### config.mk
export PLATFORM = asap7
export DESIGN_NAME = pc_fetch_sequencer_flat
export DESIGN_NICKNAME = d
export VERILOG_FILES = /design/src/rtl/pc_seq_pkg.sv /design/src/rtl/pc_fetch_sequencer_if.sv /design/src/rtl/pc_next_sel.sv /design/src/rtl/pc_fetch_sequencer.sv /design/src/flat_wrapper.sv
export SDC_FILE = /design/constraint.sdc
export NUM_CORES = 1
export LEC_CHECK = 0
export BUFFER_PORTS_ARGS = -buffer_cell BUFx2_ASAP7_75t_R
export CAP_MARGIN = 20
export CORE_UTILIZATION = 50
export CORNER = WC
export DETAILED_ROUTE_END_ITERATION = 16
export PLACE_DENSITY = 0.78
export SETUP_SLACK_MARGIN = 15.0
export SYNTH_ARGS = -nofsm -noshare
export SYNTH_HDL_FRONTEND = slang
export SYNTH_SLANG_ARGS = --single-unit
### constraint.sdc
# times in ps, capacitances in fF
create_clock -name clk -period 920 [get_ports clk]
set_input_delay 184 -clock clk [delete_from_list [all_inputs] [get_ports clk]]
set_output_delay 184 -clock clk [all_outputs]
set_load 5 [all_outputs]
### src/rtl/pc_seq_pkg.sv
// Purpose: shared types and select codes for the PC fetch sequencer.
// Latency: n/a (types and constants only).
// Backpressure: n/a.
// Contents: fetch FSM state enum and the 2-bit next-PC select codes reported on pc_sel_o.
package pc_seq_pkg;

  typedef enum logic [1:0] {
    BOOT  = 2'd0,
    FETCH = 2'd1,
    WAIT  = 2'd2
  } state_e;

  localparam logic [1:0] SEL_SEQ  = 2'b00;
  localparam logic [1:0] SEL_BR   = 2'b01;
  localparam logic [1:0] SEL_JMP  = 2'b10;
  localparam logic [1:0] SEL_TRAP = 2'b11;

endpackage

### src/rtl/pc_fetch_sequencer_if.sv
// Purpose: instruction-memory fetch port (req/ack handshake plus address).
// Latency: n/a (wires only).
// Backpressure: the master holds imem_req_o until the slave returns imem_ack_i.
// Ports: master drives imem_req_o/imem_addr_o and samples imem_ack_i; slave is the mirror.
interface pc_fetch_sequencer_if #(
  parameter int PC_W = 12
);
  logic            imem_req_o;
  logic [PC_W-1:0] imem_addr_o;
  logic            imem_ack_i;

  modport master (output imem_req_o, output imem_addr_o, input imem_ack_i);
  modport slave  (input imem_req_o, input imem_addr_o, output imem_ack_i);
endinterface

### src/rtl/pc_next_sel.sv
// Purpose: combinational next-PC priority select (jump > branch > sequential).
// Latency: 0 cycles, pure combinational.
// Backpressure: none; the caller decides when the result is consumed.
// Ports: current PC, jump/branch strobes+targets, pending redirect entry -> next PC, select code, misalign flag.
// Option: PC_MISALIGN_TRAP_EN turns misaligned redirect targets into a trap to TRAP_PC.
module pc_next_sel
  import pc_seq_pkg::*;
#(
  parameter int              PC_W    = 12,
  parameter logic [PC_W-1:0] TRAP_PC = PC_W'(12'hFF0)
) (
  input  logic [PC_W-1:0] pc_i,
  input  logic            jump_i,
  input  logic [PC_W-1:0] jump_target_i,
  input  logic            branch_taken_i,
  input  logic [PC_W-1:0] branch_target_i,
  input  logic            pend_vld_i,
  input  logic            pend_jmp_i,
  input  logic [PC_W-1:0] pend_tgt_i,
  output logic [PC_W-1:0] next_pc_o,
  output logic [1:0]      sel_o,
  output logic            misalign_o
);

  logic [PC_W-1:0] tgt;
  logic            redirect;

  always_comb begin
    tgt        = '0;
    redirect   = 1'b0;
    sel_o      = SEL_SEQ;
    misalign_o = 1'b0;
    // Sequential candidate wraps modulo 2^PC_W.
    next_pc_o  = pc_i + PC_W'(4);

    // A live strobe is newer than a pending entry of the same kind.
    if (jump_i) begin
      redirect = 1'b1; tgt = jump_target_i;   sel_o = SEL_JMP;
    end else if (pend_vld_i && pend_jmp_i) begin
      redirect = 1'b1; tgt = pend_tgt_i;      sel_o = SEL_JMP;
    end else if (branch_taken_i) begin
      redirect = 1'b1; tgt = branch_target_i; sel_o = SEL_BR;
    end else if (pend_vld_i) begin
      redirect = 1'b1; tgt = pend_tgt_i;      sel_o = SEL_BR;
    end

    if (redirect) begin
`ifdef PC_MISALIGN_TRAP_EN
      if (tgt[1:0] != 2'b00) begin
        next_pc_o  = TRAP_PC;
        sel_o      = SEL_TRAP;
        misalign_o = 1'b1;
      end else begin
        next_pc_o = tgt;
      end
`else
      next_pc_o = {tgt[PC_W-1:2], 2'b00};
`endif
    end
  end

`ifndef PC_MISALIGN_TRAP_EN
  // Trap address and target low bits only matter when the trap option is built in.
  logic unused_trap_bits;
  assign unused_trap_bits = ^{TRAP_PC, tgt[1:0]};
`endif

endmodule

### src/rtl/pc_fetch_sequencer.sv
// Purpose: owns the program counter, latches redirects and runs the imem req/ack fetch handshake.
// Latency: pc_o/pc_sel_o/instr_valid_o update one cycle after an accepted ack; zero-wait memory sustains one fetch per cycle.
// Backpressure: stall_i suppresses a new request; once issued, the request is held until imem_ack_i.
// Ports: clk, rst_n (async active-low), stall_i, branch/jump strobes+targets, imem (master fetch port),
//        pc_o, pc_sel_o, instr_valid_o, misalign_o. Option macro: PC_MISALIGN_TRAP_EN.
module pc_fetch_sequencer
  import pc_seq_pkg::*;
#(
  parameter int              PC_W     = 12,
  parameter logic [PC_W-1:0] RESET_PC = '0,
  parameter logic [PC_W-1:0] TRAP_PC  = PC_W'(12'hFF0)
) (
  input  logic                        clk,
  input  logic                        rst_n,
  input  logic                        stall_i,
  input  logic                        branch_taken_i,
  input  logic [PC_W-1:0]             branch_target_i,
  input  logic                        jump_i,
  input  logic [PC_W-1:0]             jump_target_i,
  pc_fetch_sequencer_if.master        imem,
  output logic [PC_W-1:0]             pc_o,
  output logic [1:0]                  pc_sel_o,
  output logic                        instr_valid_o,
  output logic                        misalign_o
);

  state_e          state_q, state_d;
  logic [PC_W-1:0] pc_q, pc_d;
  logic [1:0]      sel_q, sel_d;
  logic            instr_valid_q, instr_valid_d;
  logic            misalign_q, misalign_d;
  logic            pend_vld_q, pend_vld_d;
  logic            pend_jmp_q, pend_jmp_d;
  logic [PC_W-1:0] pend_tgt_q, pend_tgt_d;

  logic            req_c;
  logic            accept_c;
  logic [PC_W-1:0] next_pc_c;
  logic [1:0]      next_sel_c;
  logic            next_mis_c;

  pc_next_sel #(
    .PC_W    (PC_W),
    .TRAP_PC (TRAP_PC)
  ) u_next_sel (
    .pc_i            (pc_q),
    .jump_i          (jump_i),
    .jump_target_i   (jump_target_i),
    .branch_taken_i  (branch_taken_i),
    .branch_target_i (branch_target_i),
    .pend_vld_i      (pend_vld_q),
    .pend_jmp_i      (pend_jmp_q),
    .pend_tgt_i      (pend_tgt_q),
    .next_pc_o       (next_pc_c),
    .sel_o           (next_sel_c),
    .misalign_o      (next_mis_c)
  );

  // In WAIT the request is already committed, so stall_i no longer gates it.
  assign req_c    = (state_q == WAIT) || ((state_q == FETCH) && !stall_i);
  assign accept_c = req_c && imem.imem_ack_i;

  always_comb begin
    state_d       = state_q;
    pc_d          = pc_q;
    sel_d         = sel_q;
    pend_vld_d    = pend_vld_q;
    pend_jmp_d    = pend_jmp_q;
    pend_tgt_d    = pend_tgt_q;
    instr_valid_d = accept_c;
    misalign_d    = accept_c && next_mis_c;

    unique case (state_q)
      BOOT:    state_d = FETCH;
      FETCH:   if (req_c && !imem.imem_ack_i) state_d = WAIT;
      WAIT:    if (imem.imem_ack_i) state_d = FETCH;
      default: state_d = BOOT;
    endcase

    if (accept_c) begin
      // Strobes in this cycle are consumed directly; any pending entry is spent.
      pc_d       = next_pc_c;
      sel_d      = next_sel_c;
      pend_vld_d = 1'b0;
    end else if (jump_i) begin
      // A jump overwrites whatever is pending; a same-cycle branch is dropped.
      pend_vld_d = 1'b1;
      pend_jmp_d = 1'b1;
      pend_tgt_d = jump_target_i;
    end else if (branch_taken_i && !(pend_vld_q && pend_jmp_q)) begin
      pend_vld_d = 1'b1;
      pend_jmp_d = 1'b0;
      pend_tgt_d = branch_target_i;
    end
  end

  always_ff @(posedge clk or negedge rst_n) begin
    if (!rst_n) begin
      state_q       <= BOOT;
      pc_q          <= RESET_PC;
      sel_q         <= SEL_SEQ;
      instr_valid_q <= 1'b0;
      misalign_q    <= 1'b0;
      pend_vld_q    <= 1'b0;
      pend_jmp_q    <= 1'b0;
      pend_tgt_q    <= '0;
    end else begin
      state_q       <= state_d;
      pc_q          <= pc_d;
      sel_q         <= sel_d;
      instr_valid_q <= instr_valid_d;
      misalign_q    <= misalign_d;
      pend_vld_q    <= pend_vld_d;
      pend_jmp_q    <= pend_jmp_d;
      pend_tgt_q    <= pend_tgt_d;
    end
  end

  assign imem.imem_req_o  = req_c;
  assign imem.imem_addr_o = pc_q;
  assign pc_o             = pc_q;
  assign pc_sel_o         = sel_q;
  assign instr_valid_o    = instr_valid_q;
  assign misalign_o       = misalign_q;

endmodule

### src/flat_wrapper.sv
// flat-port wrapper written by rule: the top's interface ports become plain ports
module pc_fetch_sequencer_flat import pc_seq_pkg::*;
#(
  parameter int              PC_W     = 12,
  parameter logic [PC_W-1:0] RESET_PC = '0,
  parameter logic [PC_W-1:0] TRAP_PC  = PC_W'(12'hFF0)
)
  (clk, rst_n, stall_i, branch_taken_i, branch_target_i, jump_i, jump_target_i, pc_o, pc_sel_o, instr_valid_o, misalign_o, imem_imem_req_o, imem_imem_addr_o, imem_imem_ack_i);
  pc_fetch_sequencer_if #(.PC_W(PC_W)) imem_i ();
  input  logic clk;
  input  logic rst_n;
  input  logic stall_i;
  input  logic branch_taken_i;
  input  logic [PC_W-1:0] branch_target_i;
  input  logic jump_i;
  input  logic [PC_W-1:0] jump_target_i;
  output logic [PC_W-1:0] pc_o;
  output logic [1:0] pc_sel_o;
  output logic instr_valid_o;
  output logic misalign_o;
  output wire logic [$bits(imem_i.imem_req_o)-1:0] imem_imem_req_o;
  output wire logic [$bits(imem_i.imem_addr_o)-1:0] imem_imem_addr_o;
  input wire logic [$bits(imem_i.imem_ack_i)-1:0] imem_imem_ack_i;
  assign imem_imem_req_o = imem_i.imem_req_o;
  assign imem_imem_addr_o = imem_i.imem_addr_o;
  assign imem_i.imem_ack_i = imem_imem_ack_i;
  pc_fetch_sequencer #(.PC_W(PC_W), .RESET_PC(RESET_PC), .TRAP_PC(TRAP_PC)) u_core (.clk(clk), .rst_n(rst_n), .stall_i(stall_i), .branch_taken_i(branch_taken_i), .branch_target_i(branch_target_i), .jump_i(jump_i), .jump_target_i(jump_target_i), .imem(imem_i), .pc_o(pc_o), .pc_sel_o(pc_sel_o), .instr_valid_o(instr_valid_o), .misalign_o(misalign_o));
endmodule
==> results by group, run 1 <==
Logic synthesis
  • Synthesis Warnings: 1
  • Post-synth top cells: BUFx2, DFFASRHQNx1, INVx1
  • Adder-cell share of the synthesized area: 0%
  • Post-Syn Area: 26.3 µm²
  • Largest family of logic cells by synthesized area: compound AO/OA/AOI/OAI gates
  • Mapped Avg Cell Area: 0.129 µm²
  • Synth cell types: 26
  • Simple-gate portion of the synthesized area: around 17%
  • Ys flop type: DFFASRHQNx1
  • Compound-Gate Fraction of Synth Area: 31.4%
  • Post-synth top area share: 39.0%
  • Seq cells post-synth: 27
  • Post-synth ARST share: 100%
  • Post-synthesis sequential area ratio: approximately two fifths
  • Mapped Cells: 204
  • Top area cells in the synthesized netlist: DFFASRHQNx1, BUFx2, AO21x1
  • Post-synthesis xor/xnor area fraction: 0%
  • Leading area contributor after synthesis: DFFASRHQNx1

STA
  • Post-layout min period: 567 ps
  • Clock skew: 10.0 ps
  • F_max: ~1800 MHz
  • Slew Limit Headroom: 36.8%
  • RSZ-0062 raised after global routing: no
  • Final setup vio count: 0
  • Final-report hold violation count: 0
  • Worst-Margin Slew: 202 ps
  • Setup ws final: between 300 and 400 ps
  • Slew Limit Fails: 0
  • Setup TNS: 0 ps
  • Tcrit/Tclk final: 61.7%

Worst setup path
  • Critical path type: in2reg
  • Most used cell, CP: AO21x1
  • Max Fanout on Critical Path: 28
  • WP data required: 970 ps
  • Slowest-stage cell, CP: AND3x1
  • Crit path DAT: 617 ps
  • Cell Chain, Critical Path: BUFx2 > INVx1 > AND3x1 > AO32x1 > AO21x1 > AO21x1
  • Slowest stage delay, CP: between 100 and 150 ps
  • CP Capture Type: register
  • CP startpoint kind: input pin

Pwr
  • Worst VDD drop: 0.812 mV
  • Static Leak: 0.272 µW
  • Power per cell area: 3660 nW/µm²

CTS
  • Post-cts resize count: 0
  • CTS clk-pin slew, worst paths: between 60 and 70 ps
  • Inserted Clock Buffers: 3
  • Skew-Pair Late Insertion Delay: 78 ps
  • CTS sink cnt: 27
  • CTS tree: built
  • Clock Path Buffers: 2
  • Setup bufs post-CTS: 0
  • Htree depth: 1
  • Hold-fix buffers, CTS: 0
  • Root buf cell: BUFx2

Flow run
  • Max_cap viols: 0

GRT
  • GRT Overall Usage: ~7.7%
  • Vias in the first global route: 1922
  • Largest net degree at the start of global routing: 29
  • First-pass GRT wire length: 865 µm
  • Total gr overflow: 0

Drt
  • DR vias/cell: 6.48
  • Final wirelength: 525 µm
  • Wire length on M3: 257 µm
  • WL M2: 179 µm
  • Avg WL per Cell: between 1.5 and 2 µm
  • M4 WL post-DR: 68 µm
  • TritonRoute pass-1 iters: 4
  • Post-route ant nets: 0
  • Drt drc: 0
  • Via count: 2008
  • DRT iter0 DRCs: 42

Floorplan
  • Initial Utilization: 52.1%
  • Total die area: 85.5 µm²
  • Chip width: 9.25 µm
  • # rows: 26
  • Die H: 9.25 µm
  • CORE AREA: roughly 50 µm²
  • # IOs: slightly below 60

Placement
  • Setup WS pre-CTS: approximately 270 ps
  • Final HPWL DP: 398 µm
  • Final estimated routing congestion in global placement: between 0.4 and 0.5
  • Port Buf Inserts: 49

Cells and area
  • Nets: 289
  • Area growth from synthesis to layout: 17.8%
  • ANT cells: 0
  • Share of cells above drive strength 1: 31.0%

Status
  • Status: finished clean

Min path
  • Min-Delay Path Class: reg2reg
## path summary, 6_finish.rpt
| kind | from | slack, ps | endpoint | cells past startpoint |
|---|---|---|---|---|
| setup reg to reg | u_core.state_q[1]$_DFFE_PN0P_ | 375 | u_core.imem.imem_addr_o[2]$_DFFE_PN0P_ | 7 |
| setup / recovery | jump_i | 353 | u_core.imem.imem_addr_o[7]$_DFFE_PN0P_ | 6 |
| hold / removal | u_core.pend_tgt_q[8]$_DFFE_PN0P_ | 80 | u_core.pend_tgt_q[8]$_DFFE_PN0P_ | 1 |
| hold reg to reg | u_core.pend_tgt_q[8]$_DFFE_PN0P_ | 80 | u_core.pend_tgt_q[8]$_DFFE_PN0P_ | 1 |
| max in group asynchronous | rst_n | 745 | u_core.imem.imem_addr_o[6]$_DFFE_PN0P_ | 1 |
| min in group asynchronous | rst_n | 127 | u_core.instr_valid_o$_DFF_PN0_ | 1 |
## stage by stage
stage	instance area, µm²	hold WS, ps	total power, µW	util, %	instances
2_1_floorplan	27.6	78.7	90.7	-	234
3_3_place_gp	30.5	81.0	99.4	60.5	306
3_5_place_dp	30.5	82.2	99.9	60.5	306
4_1_cts	30.9	79.7	114	61.3	310
5_1_grt	30.9	81.1	117	61.3	310
6_report	30.9	79.7	113	61.3	310
## logic make-up (layout without fill, tap and decap cells)
group	after synthesis	after routing
AOI/OAI and AO/OA	73	73
and+or+nand+nor	51	51
other	2	32
DFF	27	27
buffers and inverters	51	75
## worst max-delay path, delay by kind of cell
kind | cells | cell delay, ps
compound gates | 3 | 111
simple gates | 1 | 121
buf+inv | 2 | 198
## where the power goes
part	internal, µW	total (µW)	switching [µW]
logic	21.5	57.6	35.8
registers	33.9	41.3	7.29
clock network	6.24	14.4	8.18
## layer usage
layer | share of wire [%] | vias to the layer above | global-route usage, %
M1 | - | 770 | -
M2 | 34 | 1056 | 16.2
M3 | 49 | 151 | 16.0
M4 | 13 | 31 | 2.69
M5 | 3.8 | 0 | 2.27
M6 | 0 | 0 | 0
M7 | 0 | - | 0
## cell type report
cell class	count	area (µm²)
Clock buffer	4	0.423
Fill cell	292	19.5
Inverter	21	0.919
Multi-Input combinational cell	124	12.8
Sequential cell	27	10.2
Tap cell	52	1.52
Tie cell	32	1.40
Timing Repair Buffer	50	3.65
## sequential cells by signal, summed over array words and instances (netlist names)
signal and cells:
u_core.instr_valid_o 1, u_core.imem.imem_addr_o 10, u_core.pc_sel_o 2, u_core.state_q 2, u_core.pend_tgt_q 10, u_core.pend_vld_q 1, u_core.pend_jmp_q 1
## layout by cell type, fill, tap and decap left out
| master | count |
|---|---|
| BUFx2 | 53 |
| DFFASRHQNx1 | 27 |
| TIEHIx1 | 27 |
| INVx1 | 21 |
| AO21x1 | 20 |
| NAND2x1 | 12 |
| OAI22x1 | 12 |
| OA21x2 | 11 |
| AOI21x1 | 10 |
| AND3x1 | 9 |
| NOR2x1 | 9 |
| OR3x1 | 8 |
| AO32x1 | 6 |
| TIELOx1 | 5 |
| OA211x2 | 4 |
| OAI21x1 | 4 |
| OR2x2 | 4 |
| AND2x2 | 4 |
| OR4x1 | 3 |
| OA22x2 | 2 |
| AO221x1 | 2 |
| AO21x2 | 1 |
| AO22x1 | 1 |
| AND4x1 | 1 |
| OR5x1 | 1 |
| BUFx10 | 1 |
Note: power is estimated with default switching activity, not from simulation.
==> inputs of run 2 (changes only) <==
- clock period: 920 -> 530 ps (I/O delays scaled with it)
==> run 2 against run 1 <==
Clock skew down 1.7 ps. First-iteration DRC count down 17%. Critical path type is now reg2out. Highest routed layer unchanged. Flip-flop and latch count unchanged. Register-to-register slack worse by 290 ps. Utilization up 0.40 points. Setup slack worse by 280 ps. Largest cell class unchanged. Routed wire length up 1.5%. Cell count up 1.3%.
==> results by group, run 2 (same netlist as run 1, synthesis figures left out) <==
GRT
  • First-pass GRT wire length: 874 µm (+1.0%)
  • Vias in the first global route: 1956 (+1.8%)
  • GRT Overall Usage: 7.79% (+0.12 points)
  • Largest net degree at the start of global routing: 28 (-3.4%)
  • Total gr overflow: 0 (unchanged)

Cells and area
  • Most common cell after layout, fill and taps aside: BUFx2
  • Most frequent cells in the layout: BUFx2, DFFASRHQNx1, TIEHIx1, INVx1, AO21x1
  • Area growth from synthesis to layout: 18.5%
  • Share of cells above drive strength 1: 32.1% (+1.1 points)
  • Nets: 293 (+1.4%)
  • ANT cells: 0 (unchanged)
  • Fin util: 61.7% (+0.40 points)

Pwr
  • Static Leak: 0.275 µW (+1.1%)
  • Worst VDD drop: 1.37 mV (+69%)
  • Power per cell area: 6210 nW/µm² (+70%)

Placement
  • Final HPWL DP: 409 µm (+2.7%)
  • Port Buf Inserts: 49 (unchanged)
  • Final estimated routing congestion in global placement: 0.493 (+0.18%)

STA
  • F_max: 2190 MHz
  • Worst-Margin Slew: 185 ps (-17.1 ps)
  • Tcrit/Tclk final: 86.1%
  • RSZ-0062 raised after global routing: no
  • Slew Limit Headroom: 42.1% (+5.3 points)
  • Setup TNS: 0 ps (unchanged)
  • Final setup vio count: 0 (unchanged)
  • Slew Limit Fails: 0 (unchanged)
  • Worst Hold Margin: 48.8 ps (-30.9 ps)
  • Post-layout min period: 456 ps
  • Final-report hold violation count: 0 (unchanged)
  • Clock skew: 8.30 ps (-1.72 ps)

Floorplan
  • CORE AREA: 50.4 µm² (unchanged)
  • # IOs: 59 (unchanged)
  • Initial Utilization: 52.1% (unchanged)
  • Die H: 9.25 µm (unchanged)
  • Chip width: 9.25 µm (unchanged)
  • # rows: 26 (unchanged)
  • Total die area: 85.5 µm² (unchanged)

Drt
  • M4 WL post-DR: 57 µm (-16%)
  • TritonRoute pass-1 iters: 3 (-1)
  • Avg WL per Cell: 1.70 µm (+0.23%)
  • Via count: 2042 (+1.7%)
  • Wire length on M3: 257 µm (unchanged)
  • Drt drc: 0 (unchanged)
  • DRT iter0 DRCs: 35 (-17%)
  • Final wirelength: 533 µm (+1.5%)
  • Post-route ant nets: 0 (unchanged)
  • DR vias/cell: 6.50 (+0.40%)
  • WL M2: 192 µm (+7.3%)

Worst setup path
  • CP Capture Type: output pin
  • CP startpoint kind: register
  • Worst r2r src: u_core.imem.imem_addr_o[3]$_DFFE_PN0P_
  • Register-to-register setup slack: 82 ps (-293 ps)
  • Critical path type: reg2out
  • WP data required: 424 ps (-546 ps)
  • Crit path DAT: 350 ps (-267 ps)
  • Max Fanout on Critical Path: 4 (-86%)
  • Launch point of the worst path: u_core.state_q[1]$_DFFE_PN0P_

CTS
  • Post-cts resize count: 0 (unchanged)
  • Htree depth: 1 (unchanged)
  • CTS sink cnt: 27 (unchanged)
  • Inserted Clock Buffers: 3 (unchanged)
  • Clock Path Buffers: 2 (unchanged)
  • CTS clk-pin slew, worst paths: 73 ps (+5 ps)
  • Setup bufs post-CTS: 0 (unchanged)
  • Skew-Pair Late Insertion Delay: 77 ps (about the same)
  • Root buf cell: BUFx2
  • CTS tree: built
  • Hold-fix buffers, CTS: 0 (unchanged)

Flow run
  • Max_cap viols: 0 (unchanged)

Status
  • Status: finished clean

Min path
  • Min-Delay Path Class: in2async
[run 2: cell types whose count changed in the layout (fill, tap and decap cells not counted)]
cell,before,now
BUFx2,53,57
BUFx10,1,0
BUFx5,0,1
[run 2: metal layers]
metal  global-route usage (%)  up-vias  part of all wire [%]
M7                          0        -                     0
M6                          0        0                     0
M5                       3.11        0                   5.1
M4                       2.60       32                    11
M3                       15.3      136                    48
M2                       17.1     1096                    36
M1                          -      778                     -
[run 2: path summary, 6_finish.rpt]
kind,end,cells past startpoint
max in group asynchronous,u_core.pend_tgt_q[11]$_DFFE_PN0P_,1
worst max-delay path,imem_imem_req_o,4
min in group clk,u_core.pend_tgt_q[5]$_DFFE_PN0P_,3
worst min register to register,u_core.pend_tgt_q[8]$_DFFE_PN0P_,1
worst min-delay path,u_core.instr_valid_o$_DFF_PN0_,1
worst max register to register,u_core.imem.imem_addr_o[9]$_DFFE_PN0P_,5
[run 2: cell type report]
| cell class | instances | area [µm²] |
|---|---|---|
| Timing Repair Buffer | 54 | 3.98 |
| Sequential cell | 27 | 10.2 |
| Inverter | 21 | 0.919 |
| Multi-Input combinational cell | 124 | 12.8 |
| Fill cell | 297 | 19.3 |
| Tie cell | 32 | 1.40 |
| Clock buffer | 4 | 0.292 |
| Tap cell | 52 | 1.52 |
[run 2: per-stage QoR]
stage                     total power, µW  cell area (µm²)  setup slack, ps  cells
final                                 193             31.1             73.8    314
after global routing                  200             31.1             57.5    314
after CTS                             194             31.1             73.6    314
after detailed placement              175             30.8             80.5    310
after global placement                174             30.8             79.6    310
after floorplan                       157             27.6             92.3    234
[run 2: critical path: stages, from the launching register on]
cell and delay, ps:
DFFASRHQNx1 108, INVx1 26, OR3x1 54, NAND2x1 34, BUFx2 51
[run 2: power by group]
part	leakage, µW	total (µW)	internal, µW	switching, µW
registers	0.0641	70.8	58.8	11.9
logic	0.207	102	38.3	63.7
clock network	0.00377	20.3	6.02	14.3
==> inputs of run 3 (changes only) <==
- PLACE_DENSITY: 0.78 -> 0.76
- SYNTH_HIERARCHICAL: default -> 1
- SYNTH_MINIMUM_KEEP_SIZE: default -> 0
==> run 3 against run 2 <==
Utilization down 2.4 points. Synthesized cell count up 19%. Synthesized area up 21%. Sequential share of layout area down 2.1 points. First-iteration DRC count up 14%. Critical path depth up 3. Non-clock buffer count up 3. Clock skew up 0.58 ps. Cell area up 19%.
==> results by group, run 3 <==
Drt
  • Drt drc: 0 (unchanged)
  • DR vias/cell: 6.55 (+0.79%)
  • DRT iter0 DRCs: 40 (+14%)
  • Via count: 2399 (+17%)
  • Avg WL per Cell: 1.77 µm (+4.1%)
  • Post-route ant nets: 0 (unchanged)
  • Final wirelength: 647 µm (+21%)
  • TritonRoute pass-1 iters: 4 (+1)

Worst setup path
  • WP data required: 599 ps (+175 ps)
  • Max Fanout on Critical Path: 11 (+7)
  • CP Capture Type: register
  • CP startpoint kind: register
  • Register-to-register setup slack: 59 ps (-23 ps)
  • Critical path type: reg2reg
  • Crit path DAT: 540 ps (+189 ps)

CTS
  • Htree depth: 2 (+1)
  • Setup bufs post-CTS: 0 (unchanged)
  • Post-cts resize count: 0 (unchanged)
  • CTS sink cnt: 30 (+11%)
  • Clock Path Buffers: 2 (unchanged)
  • Skew-Pair Late Insertion Delay: 77 ps (about the same)
  • CTS clk-pin slew, worst paths: 50 ps (-23 ps)
  • Hold-fix buffers, CTS: 0 (unchanged)
  • CTS tree: built
  • Root buf cell: BUFx2
  • Inserted Clock Buffers: 5 (+2)

Floorplan
  • Total die area: 99.5 µm² (+16%)
  • # IOs: 59 (unchanged)
  • # rows: 29 (+12%)
  • CORE AREA: 62.2 µm² (+23%)
  • Die H: 9.97 µm (+7.9%)
  • Initial Utilization: 51.1% (-0.95 points)
  • Chip width: 9.97 µm (+7.9%)

Cells and area
  • Area growth from synthesis to layout: 16.1%
  • ANT cells: 0 (unchanged)
  • Share of cells above drive strength 1: 48.4% (+16 points)
  • Fin util: 59.4% (-2.4 points)
  • Nets: 337 (+15%)
  • Most frequent cells in the layout: BUFx2, INVx1, OA21x2, DFFASRHQNx1, TIEHIx1
  • Most common cell after layout, fill and taps aside: BUFx2
  • Area of the multi-input gates: 15.9 µm² (+24%)
  • Largest register FFs: 12
  • Register cell area after layout: 11.4 µm² (+11%)
  • Filler instances: 368 (+24%)
  • Fin cells: 366 (+17%)

Logic synthesis
  • Synthesis Warnings: 34 (+33)
  • Post-Syn Area: 31.8 µm² (+21%)
  • Mapped Avg Cell Area: 0.131 µm² (+1.6%)
  • Mapped Cells: 243 (+19%)

GRT
  • Largest net degree at the start of global routing: 31 (+11%)
  • First-pass GRT wire length: 1010 µm (+15%)
  • Total gr overflow: 0 (unchanged)
  • Vias in the first global route: 2186 (+12%)
  • GRT Overall Usage: 7.90% (+0.11 points)

STA
  • F_max: 2130 MHz (-3.0%)
  • Slew Limit Headroom: 36.4% (-5.7 points)
  • Worst-Margin Slew: 203 ps (+18.3 ps)
  • Final-report hold violation count: 0 (unchanged)
  • Slew Limit Fails: 0 (unchanged)
  • Post-layout min period: 471 ps (+14.3 ps)
  • Setup TNS: 0 ps (unchanged)
  • Worst Hold Margin: 57.8 ps (+9.05 ps)
  • Tcrit/Tclk final: 88.8% (+2.7 points)
  • Final setup vio count: 0 (unchanged)
  • RSZ-0062 raised after global routing: no
  • Clock skew: 8.88 ps (+0.580 ps)

Flow run
  • Max_cap viols: 0 (unchanged)

Placement
  • Final HPWL DP: 467 µm (+14%)
  • Final estimated routing congestion in global placement: 0.574 (+17%)
  • Placed insts: 358 (+15%)
  • Port Buf Inserts: 54 (+10%)

Min path
  • Min-Delay Path Class: in2async

Status
  • Status: finished clean

Pwr
  • Worst VDD drop: 1.42 mV (+3.6%)
  • Power per cell area: 6420 nW/µm² (+3.4%)
  • Static Leak: 0.360 µW (+31%)
## run 3: layout make-up
class	count	area share, %
timing repair buffer	57	11.3
tap	58	4.58
tie	31	3.67
inverter	39	4.74
sequential	30	30.8
clock inverter	2	0.395
clock buffer	6	1.46
multi-input combinational	143	43.0
## run 3: per-stage QoR
step | setup slack, ps | total power, µW | cell area [µm²]
after floorplan | 72.0 | 186 | 33.1
after global placement | 79.3 | 204 | 36.2
after detailed placement | 77.8 | 205 | 36.2
after CTS | 67.6 | 238 | 36.9
after global routing | 46.4 | 245 | 36.9
final | 59.5 | 237 | 36.9
## run 3: worst max-delay path, cell delays in order (launching register included)
cell and delay, ps:
DFFASRHQNx1 107, INVx1 47, NAND2x1 81, NAND2x1 54, AO21x1 42, AO222x2 63, OA21x2 29, AO21x2 38
## run 3: final timing paths
check                                                         end  depth (start not counted)                                   start
setup / recovery           u_core/imem.imem_addr_o[6]$_DFFE_PN0P_                          7           u_core/pend_jmp_q$_DFFE_PN0P_
hold / removal                        u_core/misalign_o$_DFF_PN0_                          1                                   rst_n
setup reg to reg           u_core/imem.imem_addr_o[6]$_DFFE_PN0P_                          7           u_core/pend_jmp_q$_DFFE_PN0P_
hold reg to reg            u_core/imem.imem_addr_o[1]$_DFFE_PN0P_                          1  u_core/imem.imem_addr_o[1]$_DFFE_PN0P_
max in group asynchronous  u_core/imem.imem_addr_o[5]$_DFFE_PN0P_                          1                                   rst_n
min in group clk                    u_core/state_q[0]$_DFFE_PN0P_                          2                         imem_imem_ack_i
## run 3: where the power goes
group | switching (µW) | internal [µW]
Sequential | 4.75 | 65.3
Clock | 19.3 | 13.7
Combinational | 78.6 | 54.8
Total | 103 | 134
## run 3: layer usage
layer	global-route usage (%)	routed length, µm	vias up
M2	16.6	228	1278
M6	0	0	0
M1	-	-	910
M7	0	0	-
M4	2.96	77	34
M5	3.21	33	0
M3	15.8	308	177
